==> src/rtl/alu_seq_pkg.sv <==
`default_nettype none
// ============================================================================
//  Module      : alu_seq_pkg
//  Description : Shared types and constants for the alu_seq sequencer and
//                the combinational alu it drives.
//  Revision    : 1.0  initial release
// ============================================================================
package alu_seq_pkg;

  // Sequencer control states
  typedef enum logic [1:0] {
    IDLE = 2'd0,
    EXEC = 2'd1,
    RESP = 2'd2
  } alu_seq_state_e;

  // ALU select encodings, shared by alu_seq and alu
  localparam logic [1:0] ALU_ADD = 2'b00;
  localparam logic [1:0] ALU_SUB = 2'b01;
  localparam logic [1:0] ALU_AND = 2'b10;
  localparam logic [1:0] ALU_OR  = 2'b11;

endpackage : alu_seq_pkg
`default_nettype wire

==> src/rtl/alu_seq.sv <==
`default_nettype none
// ============================================================================
//  Module      : alu_seq
//  Description : Accumulator-based issue unit. Accepts a command, presents
//                registered operands to an external alu, captures the result
//                into the accumulator and returns it on a response channel.
//  Revision    : 1.0  initial release
// ============================================================================
module alu_seq
  import alu_seq_pkg::*;
#(
  parameter int DWIDTH = 8,
  parameter int CWIDTH = 16
) (
  input  logic              clk,
  input  logic              rst,
  input  logic              cmd_valid_i,
  output logic              cmd_ready_o,
  input  logic              cmd_load_i,
  input  logic [1:0]        cmd_sel_i,
  input  logic [DWIDTH-1:0] cmd_op_i,
  output logic [1:0]        alu_sel_o,
  output logic [DWIDTH-1:0] alu_op1_o,
  output logic [DWIDTH-1:0] alu_op2_o,
  input  logic [DWIDTH-1:0] alu_res_i,
  input  logic              alu_zero_i,
  input  logic              alu_neg_i,
  output logic              rsp_valid_o,
  input  logic              rsp_ready_i,
  output logic [DWIDTH-1:0] rsp_data_o,
  output logic              rsp_zero_o,
  output logic              rsp_neg_o,
  output logic [DWIDTH-1:0] acc_o,
  output logic [CWIDTH-1:0] op_count_o
);

  alu_seq_state_e    r_state;
  alu_seq_state_e    w_next;
  logic              r_load;
  logic [1:0]        r_sel;
  logic [DWIDTH-1:0] r_op1;
  logic [DWIDTH-1:0] r_op2;
  logic [DWIDTH-1:0] r_acc;
  logic [DWIDTH-1:0] r_rsp_data;
  logic              r_rsp_zero;
  logic              r_rsp_neg;
  logic [CWIDTH-1:0] r_count;
  logic              w_accept;
  logic              w_rsp_done;

  // State register
  always_ff @(posedge clk) begin
    if (rst) r_state <= IDLE;
    else     r_state <= w_next;
  end

  // Next-state and handshake outputs; EXEC always lasts exactly one cycle
  always_comb begin
    w_next      = r_state;
    cmd_ready_o = 1'b0;
    rsp_valid_o = 1'b0;
    w_accept    = 1'b0;
    w_rsp_done  = 1'b0;
    case (r_state)
      IDLE: begin
        cmd_ready_o = 1'b1;
        w_accept    = cmd_valid_i;
        if (cmd_valid_i) w_next = EXEC;
      end
      EXEC: w_next = RESP;
      RESP: begin
        rsp_valid_o = 1'b1;
        w_rsp_done  = rsp_ready_i;
        if (rsp_ready_i) w_next = IDLE;
      end
      default: w_next = IDLE;
    endcase
  end

  // Datapath: snapshot operands on accept, capture result in EXEC, count on handshake
  always_ff @(posedge clk) begin
    if (rst) begin
      r_load     <= 1'b0;
      r_sel      <= '0;
      r_op1      <= '0;
      r_op2      <= '0;
      r_acc      <= '0;
      r_rsp_data <= '0;
      r_rsp_zero <= 1'b0;
      r_rsp_neg  <= 1'b0;
      r_count    <= '0;
    end else begin
      if (w_accept) begin
        r_load <= cmd_load_i;
        r_sel  <= cmd_sel_i;
        r_op1  <= r_acc;
        r_op2  <= cmd_op_i;
      end
      if (r_state == EXEC) begin
        // Loads bypass the ALU entirely, so flags are derived from the operand
        if (r_load) begin
          r_acc      <= r_op2;
          r_rsp_data <= r_op2;
          r_rsp_zero <= (r_op2 == '0);
          r_rsp_neg  <= r_op2[DWIDTH-1];
        end else begin
          r_acc      <= alu_res_i;
          r_rsp_data <= alu_res_i;
          r_rsp_zero <= alu_zero_i;
          r_rsp_neg  <= alu_neg_i;
        end
      end
      if (w_rsp_done) r_count <= r_count + 1'b1;
    end
  end

  assign alu_sel_o  = r_sel;
  assign alu_op1_o  = r_op1;
  assign alu_op2_o  = r_op2;
  assign rsp_data_o = r_rsp_data;
  assign rsp_zero_o = r_rsp_zero;
  assign rsp_neg_o  = r_rsp_neg;
  assign acc_o      = r_acc;
  assign op_count_o = r_count;

endmodule : alu_seq
`default_nettype wire

==> config.mk <==
export PLATFORM = ihp-sg13g2
export DESIGN_NAME = alu_seq
export DESIGN_NICKNAME = d
export VERILOG_FILES = /design/src/rtl/alu_seq_pkg.sv /design/src/rtl/alu_seq.sv
export SDC_FILE = /design/constraint.sdc
export NUM_CORES = 1
export LEC_CHECK = 0
export ABC_AREA = 1
export CAP_MARGIN = 20
export CORE_MARGIN = 20
export CORE_UTILIZATION = 40
export CTS_CLUSTER_SIZE = 6
export DETAILED_ROUTE_END_ITERATION = 16
export DONT_BUFFER_PORTS = 1
export GPL_TIMING_DRIVEN = 1
export MAX_ROUTING_LAYER = Metal4
export PLACE_DENSITY = 0.59
export SLEW_MARGIN = 20
export SYNTH_ARGS = -nofsm -noshare
export SYNTH_HDL_FRONTEND = slang
export SYNTH_SLANG_ARGS = --single-unit
export TNS_END_PERCENT = 100
==> constraint.sdc <==
create_clock -name clk -period 2.31 [get_ports clk]
set_input_delay 0.231 -clock clk [delete_from_list [all_inputs] [get_ports clk]]
set_output_delay 0.231 -clock clk [all_outputs]
set_load 0.1 [all_outputs]
==> ihp-sg13g2_excerpts/config.mk <==
# Excerpt of ihp-sg13g2/config.mk
# The design's config.mk overrides what is set with ?=.
export DONT_USE_CELLS += \
sg13g2_lgcp_1 \
sg13g2_sighold \
sg13g2_slgcp_1 \
sg13g2_dfrbp_2
export MIN_ROUTING_LAYER    ?= Metal2
export MAX_ROUTING_LAYER    ?= Metal5
==> ihp-sg13g2_excerpts/tech.lef <==
# Excerpt of ihp-sg13g2/lef/sg13g2_tech.lef
LAYER Metal1
  TYPE ROUTING ;
  DIRECTION HORIZONTAL ;
  PITCH 0.42 ;
  WIDTH 0.16 ;
END Metal1
LAYER Metal2
  TYPE ROUTING ;
  DIRECTION VERTICAL ;
  PITCH 0.48 ;
  WIDTH 0.20 ;
END Metal2
LAYER Metal3
  TYPE ROUTING ;
  DIRECTION HORIZONTAL ;
  PITCH 0.42 ;
  WIDTH 0.20 ;
END Metal3
LAYER Metal4
  TYPE ROUTING ;
  DIRECTION VERTICAL ;
  PITCH 0.48 ;
  WIDTH 0.20 ;
END Metal4
LAYER Metal5
  TYPE ROUTING ;
  DIRECTION HORIZONTAL ;
  PITCH 0.42 ;
  WIDTH 0.20 ;
END Metal5
# Excerpt of ihp-sg13g2/lef/sg13g2_stdcell.lef
SITE CoreSite
  CLASS CORE ;
  SIZE 0.48 BY 3.78 ;
END CoreSite
==> ihp-sg13g2_excerpts/setRC.tcl <==
# Excerpt of ihp-sg13g2/setRC.tcl
# Resistance in kohm and capacitance in pF, per um of wire. Final timing uses extracted values instead.
set_layer_rc -layer Metal2 -resistance 2.53519E-03 -capacitance 1.69121E-04
set_layer_rc -layer Metal3 -resistance 1.54329E-03 -capacitance 1.82832E-04
set_layer_rc -layer Metal4 -resistance 6.31424E-04 -capacitance 1.66454E-04
set_layer_rc -layer Metal5 -resistance 6.84051E-04 -capacitance 8.57431E-05
set_wire_rc -signal -resistance 2.07259E-03 -capacitance 1.73072E-04
set_wire_rc -clock -resistance 2.48603E-03 -capacitance 1.44812E-04
==> ihp-sg13g2_excerpts/cells.lib <==
/* Parts of the Liberty data used for synthesis and timing (excerpt, values as in the source). It
   holds, for a selection of cell families, the type with the most total area after synthesis. Some
   cells of the worst setup path after synthesis are included. Some of that path's arcs have their
   delay table, with only the index points near the path's slews and loads. The other tables are
   samples, cut to their first index points. Everything else is left out. */
/* ihp-sg13g2/lib/sg13g2_stdcell_typ_1p20V_25C.lib */
library (sg13g2_stdcell_typ_1p20V_25C) {
  delay_model : table_lookup;
  capacitive_load_unit (1,pf);
  leakage_power_unit : "1pW";
  time_unit : "1ns";
  voltage_unit : "1V";
  nom_temperature : 25;
  nom_voltage : 1.2;
  operating_conditions (sg13g2_stdcell_typ_1p20V_25C) {
    process : 1;
    temperature : 25;
    voltage : 1.2;
  }
  power_lut_template (POWER_7x7ds1) {
    variable_1 : input_transition_time;
    variable_2 : total_output_net_capacitance;
  }
  lu_table_template (TIMING_DELAY_7x7ds1) {
    variable_1 : input_net_transition;
    variable_2 : total_output_net_capacitance;
  }
  power_lut_template (passive_POWER_7x1ds1) {
    variable_1 : input_transition_time;
  }
  cell (sg13g2_a21oi_1) {
    area : 9.072;
    cell_leakage_power : 114.477;
    pin (Y) {
      direction : "output";
      function : "!((A1*A2)+B1)";
      internal_power () {
        related_pin : "B1";
        rise_power (POWER_7x7ds1) {
          index_1 ("0.0186, 0.0966, 0.174");
          index_2 ("0.001, 0.0234, 0.039");
          values ( \
            "0.00220478, 0.00264468, 0.0026041", \
            "0.00214634, 0.00240001, 0.00244723", \
            "0.00229774, 0.00232475, 0.00238325" \
          );
        }
      }
    }
    pin (A1) {
      direction : "input";
      capacitance : 0.00301392;
    }
    pin (A2) {
      direction : "input";
      capacitance : 0.00304949;
    }
    pin (B1) {
      direction : "input";
      capacitance : 0.00287829;
    }
  }
  cell (sg13g2_and2_1) {
    area : 9.072;
    pin (X) {
      direction : "output";
      function : "(A*B)";
      timing () {
        related_pin : "A";
        timing_sense : positive_unate;
        timing_type : combinational;
        cell_rise (TIMING_DELAY_7x7ds1) {
          index_1 ("0.0966, 0.174");
          index_2 ("0.001, 0.0234, 0.039");
          values ( \
            "0.0984872, 0.168245, 0.211872", \
            "0.119611, 0.190195, 0.234048" \
          );
        }
      }
    }
    pin (A) {
      direction : "input";
      capacitance : 0.00254256;
    }
    pin (B) {
      direction : "input";
      capacitance : 0.00253612;
    }
  }
  cell (sg13g2_buf_1) {
    area : 7.2576;
    cell_leakage_power : 110.317;
    pin (X) {
      direction : "output";
      function : "A";
    }
    pin (A) {
      direction : "input";
      capacitance : 0.00226339;
    }
  }
  cell (sg13g2_dfrbpq_1) {
    area : 48.9888;
    cell_leakage_power : 510.516;
    pin (Q) {
      direction : "output";
      function : "IQ";
      timing () {
        related_pin : "CLK";
        timing_sense : non_unate;
        timing_type : rising_edge;
        cell_rise (TIMING_DELAY_7x7ds1) {
          index_1 ("0.0186, 0.0966, 0.174");
          index_2 ("0.108, 0.18");
          values ( \
            "0.456284, 0.655461", \
            "0.494267, 0.693571", \
            "0.519756, 0.718981" \
          );
        }
      }
    }
    pin (CLK) {
      direction : "input";
      capacitance : 0.00276968;
      internal_power () {
        rise_power (passive_POWER_7x1ds1) {
          index_1 ("0.0186, 0.0966, 0.174");
          values ( \
            "0.0110468, 0.0106605, 0.0106869" \
          );
        }
      }
    }
    pin (D) {
      direction : "input";
      capacitance : 0.00141962;
    }
    pin (RESET_B) {
      direction : "input";
      capacitance : 0.00508666;
    }
    ff (IQ,IQN) {
      clear : "RESET_B'";
      clocked_on : "CLK";
      next_state : "D";
    }
  }
  cell (sg13g2_inv_1) {
    area : 5.4432;
    cell_leakage_power : 63.0032;
    pin (Y) {
      direction : "output";
      function : "!(A)";
    }
    pin (A) {
      direction : "input";
      capacitance : 0.00286745;
    }
  }
  cell (sg13g2_nand4_1) {
    area : 10.8864;
    pin (Y) {
      direction : "output";
      function : "!(A*B*C*D)";
      timing () {
        related_pin : "A";
        timing_sense : negative_unate;
        timing_type : combinational;
        cell_fall (TIMING_DELAY_7x7ds1) {
          index_1 ("0.0186, 0.0966, 0.174");
          index_2 ("0.001, 0.0234, 0.039");
          values ( \
            "0.0571422, 0.23621, 0.358715", \
            "0.0832838, 0.269501, 0.392465", \
            "0.101703, 0.302745, 0.426483" \
          );
        }
      }
    }
    pin (A) {
      direction : "input";
      capacitance : 0.00287103;
    }
    pin (B) {
      direction : "input";
      capacitance : 0.00301034;
    }
    pin (C) {
      direction : "input";
      capacitance : 0.00302907;
    }
    pin (D) {
      direction : "input";
      capacitance : 0.00299934;
    }
  }
  cell (sg13g2_nor2_1) {
    area : 7.2576;
    pin (Y) {
      direction : "output";
      function : "!(A+B)";
      timing () {
        related_pin : "B";
        timing_sense : negative_unate;
        timing_type : combinational;
        cell_rise (TIMING_DELAY_7x7ds1) {
          index_1 ("0.174, 0.3294");
          index_2 ("0.001, 0.0234, 0.039");
          values ( \
            "0.0706742, 0.236449, 0.327929", \
            "0.0875366, 0.294866, 0.395804" \
          );
        }
        cell_fall (TIMING_DELAY_7x7ds1) {
          index_1 ("0.0186, 0.0966");
          index_2 ("0.001, 0.0234");
          values ( \
            "0.0219387, 0.0737406", \
            "0.0431965, 0.119781" \
          );
        }
      }
    }
    pin (A) {
      direction : "input";
      capacitance : 0.00304068;
    }
    pin (B) {
      direction : "input";
      capacitance : 0.00291906;
    }
  }
  cell (sg13g2_nor3_1) {
    area : 9.072;
    pin (Y) {
      direction : "output";
      function : "!(A+B+C)";
      timing () {
        related_pin : "C";
        timing_sense : negative_unate;
        timing_type : combinational;
        cell_rise (TIMING_DELAY_7x7ds1) {
          index_1 ("0.0186, 0.0966");
          index_2 ("0.001, 0.0234");
          values ( \
            "0.05497, 0.255903", \
            "0.079928, 0.28532" \
          );
        }
      }
    }
    pin (A) {
      direction : "input";
      capacitance : 0.00301098;
    }
    pin (B) {
      direction : "input";
      capacitance : 0.00302226;
    }
    pin (C) {
      direction : "input";
      capacitance : 0.00289876;
    }
  }
  cell (sg13g2_o21ai_1) {
    area : 9.072;
    cell_leakage_power : 126.64;
    pin (Y) {
      direction : "output";
      function : "!((A1+A2)*B1)";
    }
    pin (A1) {
      direction : "input";
      capacitance : 0.00337155;
    }
    pin (A2) {
      direction : "input";
      capacitance : 0.0033406;
    }
    pin (B1) {
      direction : "input";
      capacitance : 0.00320963;
    }
  }
}
After elaboration in Yosys (flattened, before gate mapping)
Cells that the tools add are included.
{"block": "totals", "register_bits": 47, "out_inout_bits": 54}
{"block": "op_classes", "add_sub_neg": 1, "n_eq_ne": 4, "mux": 10, "n_reduce_logical": 3}
{"cell": "$add A16 B1 Y16 const B", "n": 1}
{"cell": "$logic_not A8 Y1", "n": 1}
{"cell": "$mux W8", "n": 1}
{"cell": "$mux W1", "n": 6}
{"cell": "$pmux W2 S3", "n": 1}
{"cell": "$mux W2", "n": 2}
{"cell": "$ne A2 B2 Y1 const B", "n": 2}
{"cell": "$eq A2 B1 Y1 const B", "n": 1}
{"cell": "$eq A2 B2 Y1 const B", "n": 1}
{"cell": "$logic_not A2 Y1", "n": 1}
{"cell": "$reduce_and A2 Y1", "n": 1}

Longest topological paths before layout
{"block": "logic_depth", "word_depth": 3, "mapped_depth": 11}

Worst setup path before layout
OpenSTA, ideal clock, no wires.
{"block": "synth_timing", "path_type": "reg-to-reg", "start": "register r_count[1] (netlist: op_count_o[1])", "end": "register r_count[13] (netlist: op_count_o[13])", "arrival_ns": 1.585, "path_slack_ns": 0.594, "path_stages_with_launch": 10, "n_path_buf": 0, "synth_period_minus_slack_ns": 1.716, "path_cell_list": "dfrbpq_1 nand3_1 nor2_2 nand4_1 nor3_2 nand4_1 nor2_1 and2_1 nor2_1 nor3_1"}
{"block": "synth_between", "elab_chain_len": 1}
{"item": "start, declared", "line_no": "alu_seq.sv:47", "rtl": "logic [CWIDTH-1:0] r_count;"}
{"item": "start signal, assigned", "line_no": "alu_seq.sv:113", "rtl": "if (w_rsp_done) r_count <= r_count + 1'b1;"}
{"item": "$add A16 B1 Y16", "line_no": "alu_seq.sv:113"}
Every way passes these cells.
A chain may end at the register's enable or synchronous reset.

Final worst setup path
{"block": "layout_timing", "start": "register r_state[0]", "end": "register r_count[13] (netlist: op_count_o[13])"}
{"block": "layout_between", "elab_chain_len": 2}
{"item": "start, declared", "line_no": "alu_seq.sv:37", "rtl": "alu_seq_state_e r_state;"}
{"item": "start signal, assigned", "line_no": "alu_seq.sv:54", "rtl": "else r_state <= w_next;"}
{"item": "$eq A2 B2 Y1", "line_no": "alu_seq.sv:64", "rtl": "case (r_state)"}
{"item": "$mux W1", "line_no": "alu_seq.sv:64"}
Every way passes these cells.

Use of the excerpt's cells after synthesis
{"lib_cell": "dfrbpq_1", "n": 47, "area_um2": 2302.5}
{"lib_cell": "a21oi_1", "n": 39, "area_um2": 353.8}
{"lib_cell": "o21ai_1", "n": 32, "area_um2": 290.3}
{"lib_cell": "inv_1", "n": 31, "area_um2": 168.7}
{"lib_cell": "buf_1", "n": 20, "area_um2": 145.2}
{"lib_cell": "nor2_1", "n": 19, "area_um2": 137.9}
{"lib_cell": "nor3_1", "n": 14, "area_um2": 127.0}
{"lib_cell": "nand4_1", "n": 2, "area_um2": 21.8}
{"lib_cell": "and2_1", "n": 2, "area_um2": 18.1}
{"lib_cell": "other types (9)", "n": 32, "area_um2": 279.4}
{"lib_cell": "total", "n": 238, "area_um2": 3844.7}

Worst setup path after synthesis, arc by arc
OpenSTA, ideal clock, no wires.
{"block": "synth_path_start", "path_type": "reg-to-reg", "launch_clk_at_ns": 0.0000}
{"lib_cell": "dfrbpq_1", "arc": "CLK to Q", "edges": "rise to rise", "input_transition_ns": 0.0000, "fanout": 4, "load_cap_pF": 0.1092, "cell_delay_ns": 0.4505, "out_arrival_ns": 0.4505}
{"lib_cell": "nand3_1", "arc": "B to Y", "edges": "rise to fall", "input_transition_ns": 0.4470, "fanout": 1, "load_cap_pF": 0.0058, "cell_delay_ns": 0.1770, "out_arrival_ns": 0.6275}
{"lib_cell": "nor2_2", "arc": "A to Y", "edges": "fall to rise", "input_transition_ns": 0.1367, "fanout": 4, "load_cap_pF": 0.0118, "cell_delay_ns": 0.1078, "out_arrival_ns": 0.7353}
{"lib_cell": "nand4_1", "arc": "A to Y", "edges": "rise to fall", "input_transition_ns": 0.0777, "fanout": 3, "load_cap_pF": 0.0111, "cell_delay_ns": 0.1598, "out_arrival_ns": 0.8951}
{"lib_cell": "nor3_2", "arc": "C to Y", "edges": "fall to rise", "input_transition_ns": 0.2067, "fanout": 4, "load_cap_pF": 0.0118, "cell_delay_ns": 0.1442, "out_arrival_ns": 1.0393}
{"lib_cell": "nand4_1", "arc": "A to Y", "edges": "rise to fall", "input_transition_ns": 0.1345, "fanout": 3, "load_cap_pF": 0.0111, "cell_delay_ns": 0.1792, "out_arrival_ns": 1.2185}
{"lib_cell": "nor2_1", "arc": "B to Y", "edges": "fall to rise", "input_transition_ns": 0.2067, "fanout": 3, "load_cap_pF": 0.0086, "cell_delay_ns": 0.1330, "out_arrival_ns": 1.3516}
{"lib_cell": "and2_1", "arc": "A to X", "edges": "rise to rise", "input_transition_ns": 0.1171, "fanout": 2, "load_cap_pF": 0.0060, "cell_delay_ns": 0.1196, "out_arrival_ns": 1.4712}
{"lib_cell": "nor2_1", "arc": "B to Y", "edges": "rise to fall", "input_transition_ns": 0.0484, "fanout": 1, "load_cap_pF": 0.0028, "cell_delay_ns": 0.0350, "out_arrival_ns": 1.5062}
{"lib_cell": "nor3_1", "arc": "C to Y", "edges": "fall to rise", "input_transition_ns": 0.0813, "fanout": 1, "load_cap_pF": 0.0014, "cell_delay_ns": 0.0788, "out_arrival_ns": 1.5850}
{"block": "synth_path_end", "arrival_ns": 1.5850, "required_time_ns": 2.1786, "path_slack_ns": 0.5937}

==> impl_metrics.toml <==
[sta]
hold_ws_ps = 50.2
setup_violations = 0
tightestPinTransition_ps = 496
max_slew_margin_pct = 80.2
clock.fmax_ghz = 0.634
finalCritPeriodShare_pct = 68.3
rsz0062_at_grt = "false"
fin_tns_setup_ps = 0
drv_fanout = 0
slew_viol_final = 0
hold_viol_final = 0
layout_min_cycle_time_ps = 1580
skew_ps = 4.54

[clocking]
path_clk_slew_ps = 50
htreeDepth = 3
cts_tree = "built"
postCtsSetupBuffers = 0
clk_latency_ps = 230
clkSinkCount = 47
cts_hold_buffers = 0
clock_tree.root_cell = "buf_4"
clock_path_buffers = 2
post_cts_resized = 0
numCtsBuffers = 9

[drt]
dr_wl_metal3_mm = 3.27
highest_layer = "Metal4"
drtPass1Iterations = 4
wl_metal4_um = 58
drc = 0
wire_per_inst_um = 24.0
vias = 1604
antenna_left = 0
wl_metal2_mm = 3.98
avgViaCountPerCell = 5.28
drt_iter0_drc = 66
detail_route.wirelength_mm = 7.31

[setup_path]
reg2regPathDepth = 10
worstPathMaxFanout = 4
cp.required_ps = 2410
crit_path_end_kind = "flip-flop"
r2r_setup_slack_ps = 730
path_class = "flip-flop to flip-flop"
rr_startpoint = "r_state[0]"
r2r-end = "op_count_o[13]"
cp.arrival_ps = 1680
cp-start-kind = "flip-flop"

[synth]
ys_ff_latch = 47
yosysSeqAreaShare_pct = 59.9
yosysMostFrequentCell = "dfrbpq_1"
ys.warnings.count = 1
synthFlopType = "dfrbpq_1"
ys_types = 18
synth_common_cells = "dfrbpq_1, a21oi_1, o21ai_1"
synth_area_leaders = "dfrbpq_1, a21oi_1, o21ai_1"
syn_area_per_cell_um2 = 16.2
netlist_instances = 238
synth_area_mm2 = 0.00384
synth_top_area_share_pct = 59.9
synth.largest_area_cell = "dfrbpq_1"

[floorplan]
dieArea_mm2 = 0.0191
rows = 25
die_h_um = 138
io_pins = 79
n_tap_cell = 0
coreArea_mm2 = 0.00921
initial_core_util_pct = 41.8
die_x_um = 138

[layout]
post-route-cell-area_mm2 = 0.00440
num-fill-cells = 566
finalNetCount = 330
drive_above_1_share_pct = 6.91
fin_cells = 304
syn_to_final_growth_pct = 14.5
n_antenna_cell = 0

[run]
maxCapViolations = 0

[global_route]
grt_antenna_before_repair = 0
grt_pass1_vias = 1631
grt_overflow_total = 0
grt_max_degree = 17
grt_use_total_pct = 7.53
grt_pass1_wl_mm = 11.1

[hold_path]
hp-start = "rst"
hold_depth = 1
min_to = "r_state[1]"
hold_class = "input port to flip-flop"

[power]
total_leakage_power_nw = 311
cellPowerDensity_mw_per_mm2 = 398
vdd_ir_drop_max_uv = 1980

[placed_design]
place_inst = 294
hpwlAfterDp_mm = 5.93
finalWeightedCongestion = 0.627
numPortBuffers = 0
place_area_mm2 = 0.00427

[run_status]
outcome = "completed"
-- worst max-delay path: stages, from the launching register on --
cell      delay, ps
dfrbpq_1        210
inv_4            30
nand3_1         100
nor2_2          100
nand4_1         190
nor3_2          170
nand4_1         230
nor2_1          160
and2_1          140
nor2_1           40
nor3_1           90
-- state kept, by name (all words and copies together), names as in the netlist --
signal,flops
alu_op2_o,8
r_state,2
rsp_data_o,8
r_load,1
alu_sel_o,2
rsp_zero_o,1
rsp_neg_o,1
op_count_o,16
alu_op1_o,8
-- layout make-up --
type	count	area, um^2	area share, %
inverters	32	180	4.08
clock inverters	1	5.44	0.124
repair buffers	30	232	5.28
tie cells	47	341	7.75
flip-flops and latches	47	2300	52.3
clock buffers	9	131	2.97
multi-input cells	138	1210	27.5
-- through the flow --
step | power [mW] | utilization [%] | worst slack (ps)
after CTS | 1.77 | 47.8 | 705
after floorplan | 1.42 | - | 594
after global placement | 1.45 | 46.3 | 792
final | 1.75 | 47.8 | 732
after detailed placement | 1.45 | 46.3 | 713
after global routing | 1.81 | 47.8 | 512
-- layout by cell type (no fill, tap or decap) --
| cell type | count |
|---|---|
| dfrbpq_1 | 47 |
| nor4_1 | 1 |
| nand3_1 | 4 |
| nand4_1 | 2 |
| buf_4 | 9 |
| nor2_1 | 19 |
| nor3_1 | 14 |
| inv_4 | 1 |
| buf_1 | 22 |
| tiehi | 47 |
| inv_1 | 32 |
| o21ai_1 | 32 |
| nand2_1 | 16 |
| and2_1 | 2 |
| buf_2 | 8 |
| nor2b_1 | 4 |
| nand2b_1 | 2 |
| nor3_2 | 2 |
| a21oi_1 | 39 |
| nor2_2 | 1 |
-- power by group --
part / total, mW / internal [mW] / switching (mW)
Clock: 0.316 / 0.145 / 0.172
Combinational: 0.165 / 0.0307 / 0.135
Sequential: 1.27 / 1.15 / 0.121
-- metal layers --
| layer | vias up | global-route usage [%] |
|---|---|---|
| Metal1 | 900 | - |
| Metal2 | 698 | 13.7 |
| Metal3 | 6 | 8.52 |
| Metal4 | 0 | 0.0244 |
| Metal5 | - | - |
-- how the worst max path moves through the flow --
stage,slack (ps),cells after the start,start,end
finish,730,10,r_state[0],op_count_o[13]
global route,510,10,r_state[0],op_count_o[13]
CTS,710,10,r_state[0],op_count_o[13]
detailed placement,710,9,rsp_ready_i,op_count_o[13]
global placement,790,9,rsp_ready_i,op_count_o[15]
floorplan,590,9,op_count_o[1],op_count_o[13]
-- logic make-up (layout without fill, tap and decap cells) --
logic type,count (synthesis),in the layout,share of synthesized area (%)
AND/OR/NAND/NOR,67,67,14.7
other,1,47,0.189
AO/OA/AOI/OAI,71,71,16.8
flip-flops,47,47,59.9
buffers and inverters,52,72,8.45
No activity file was read; power rests on OpenSTA's default activity.
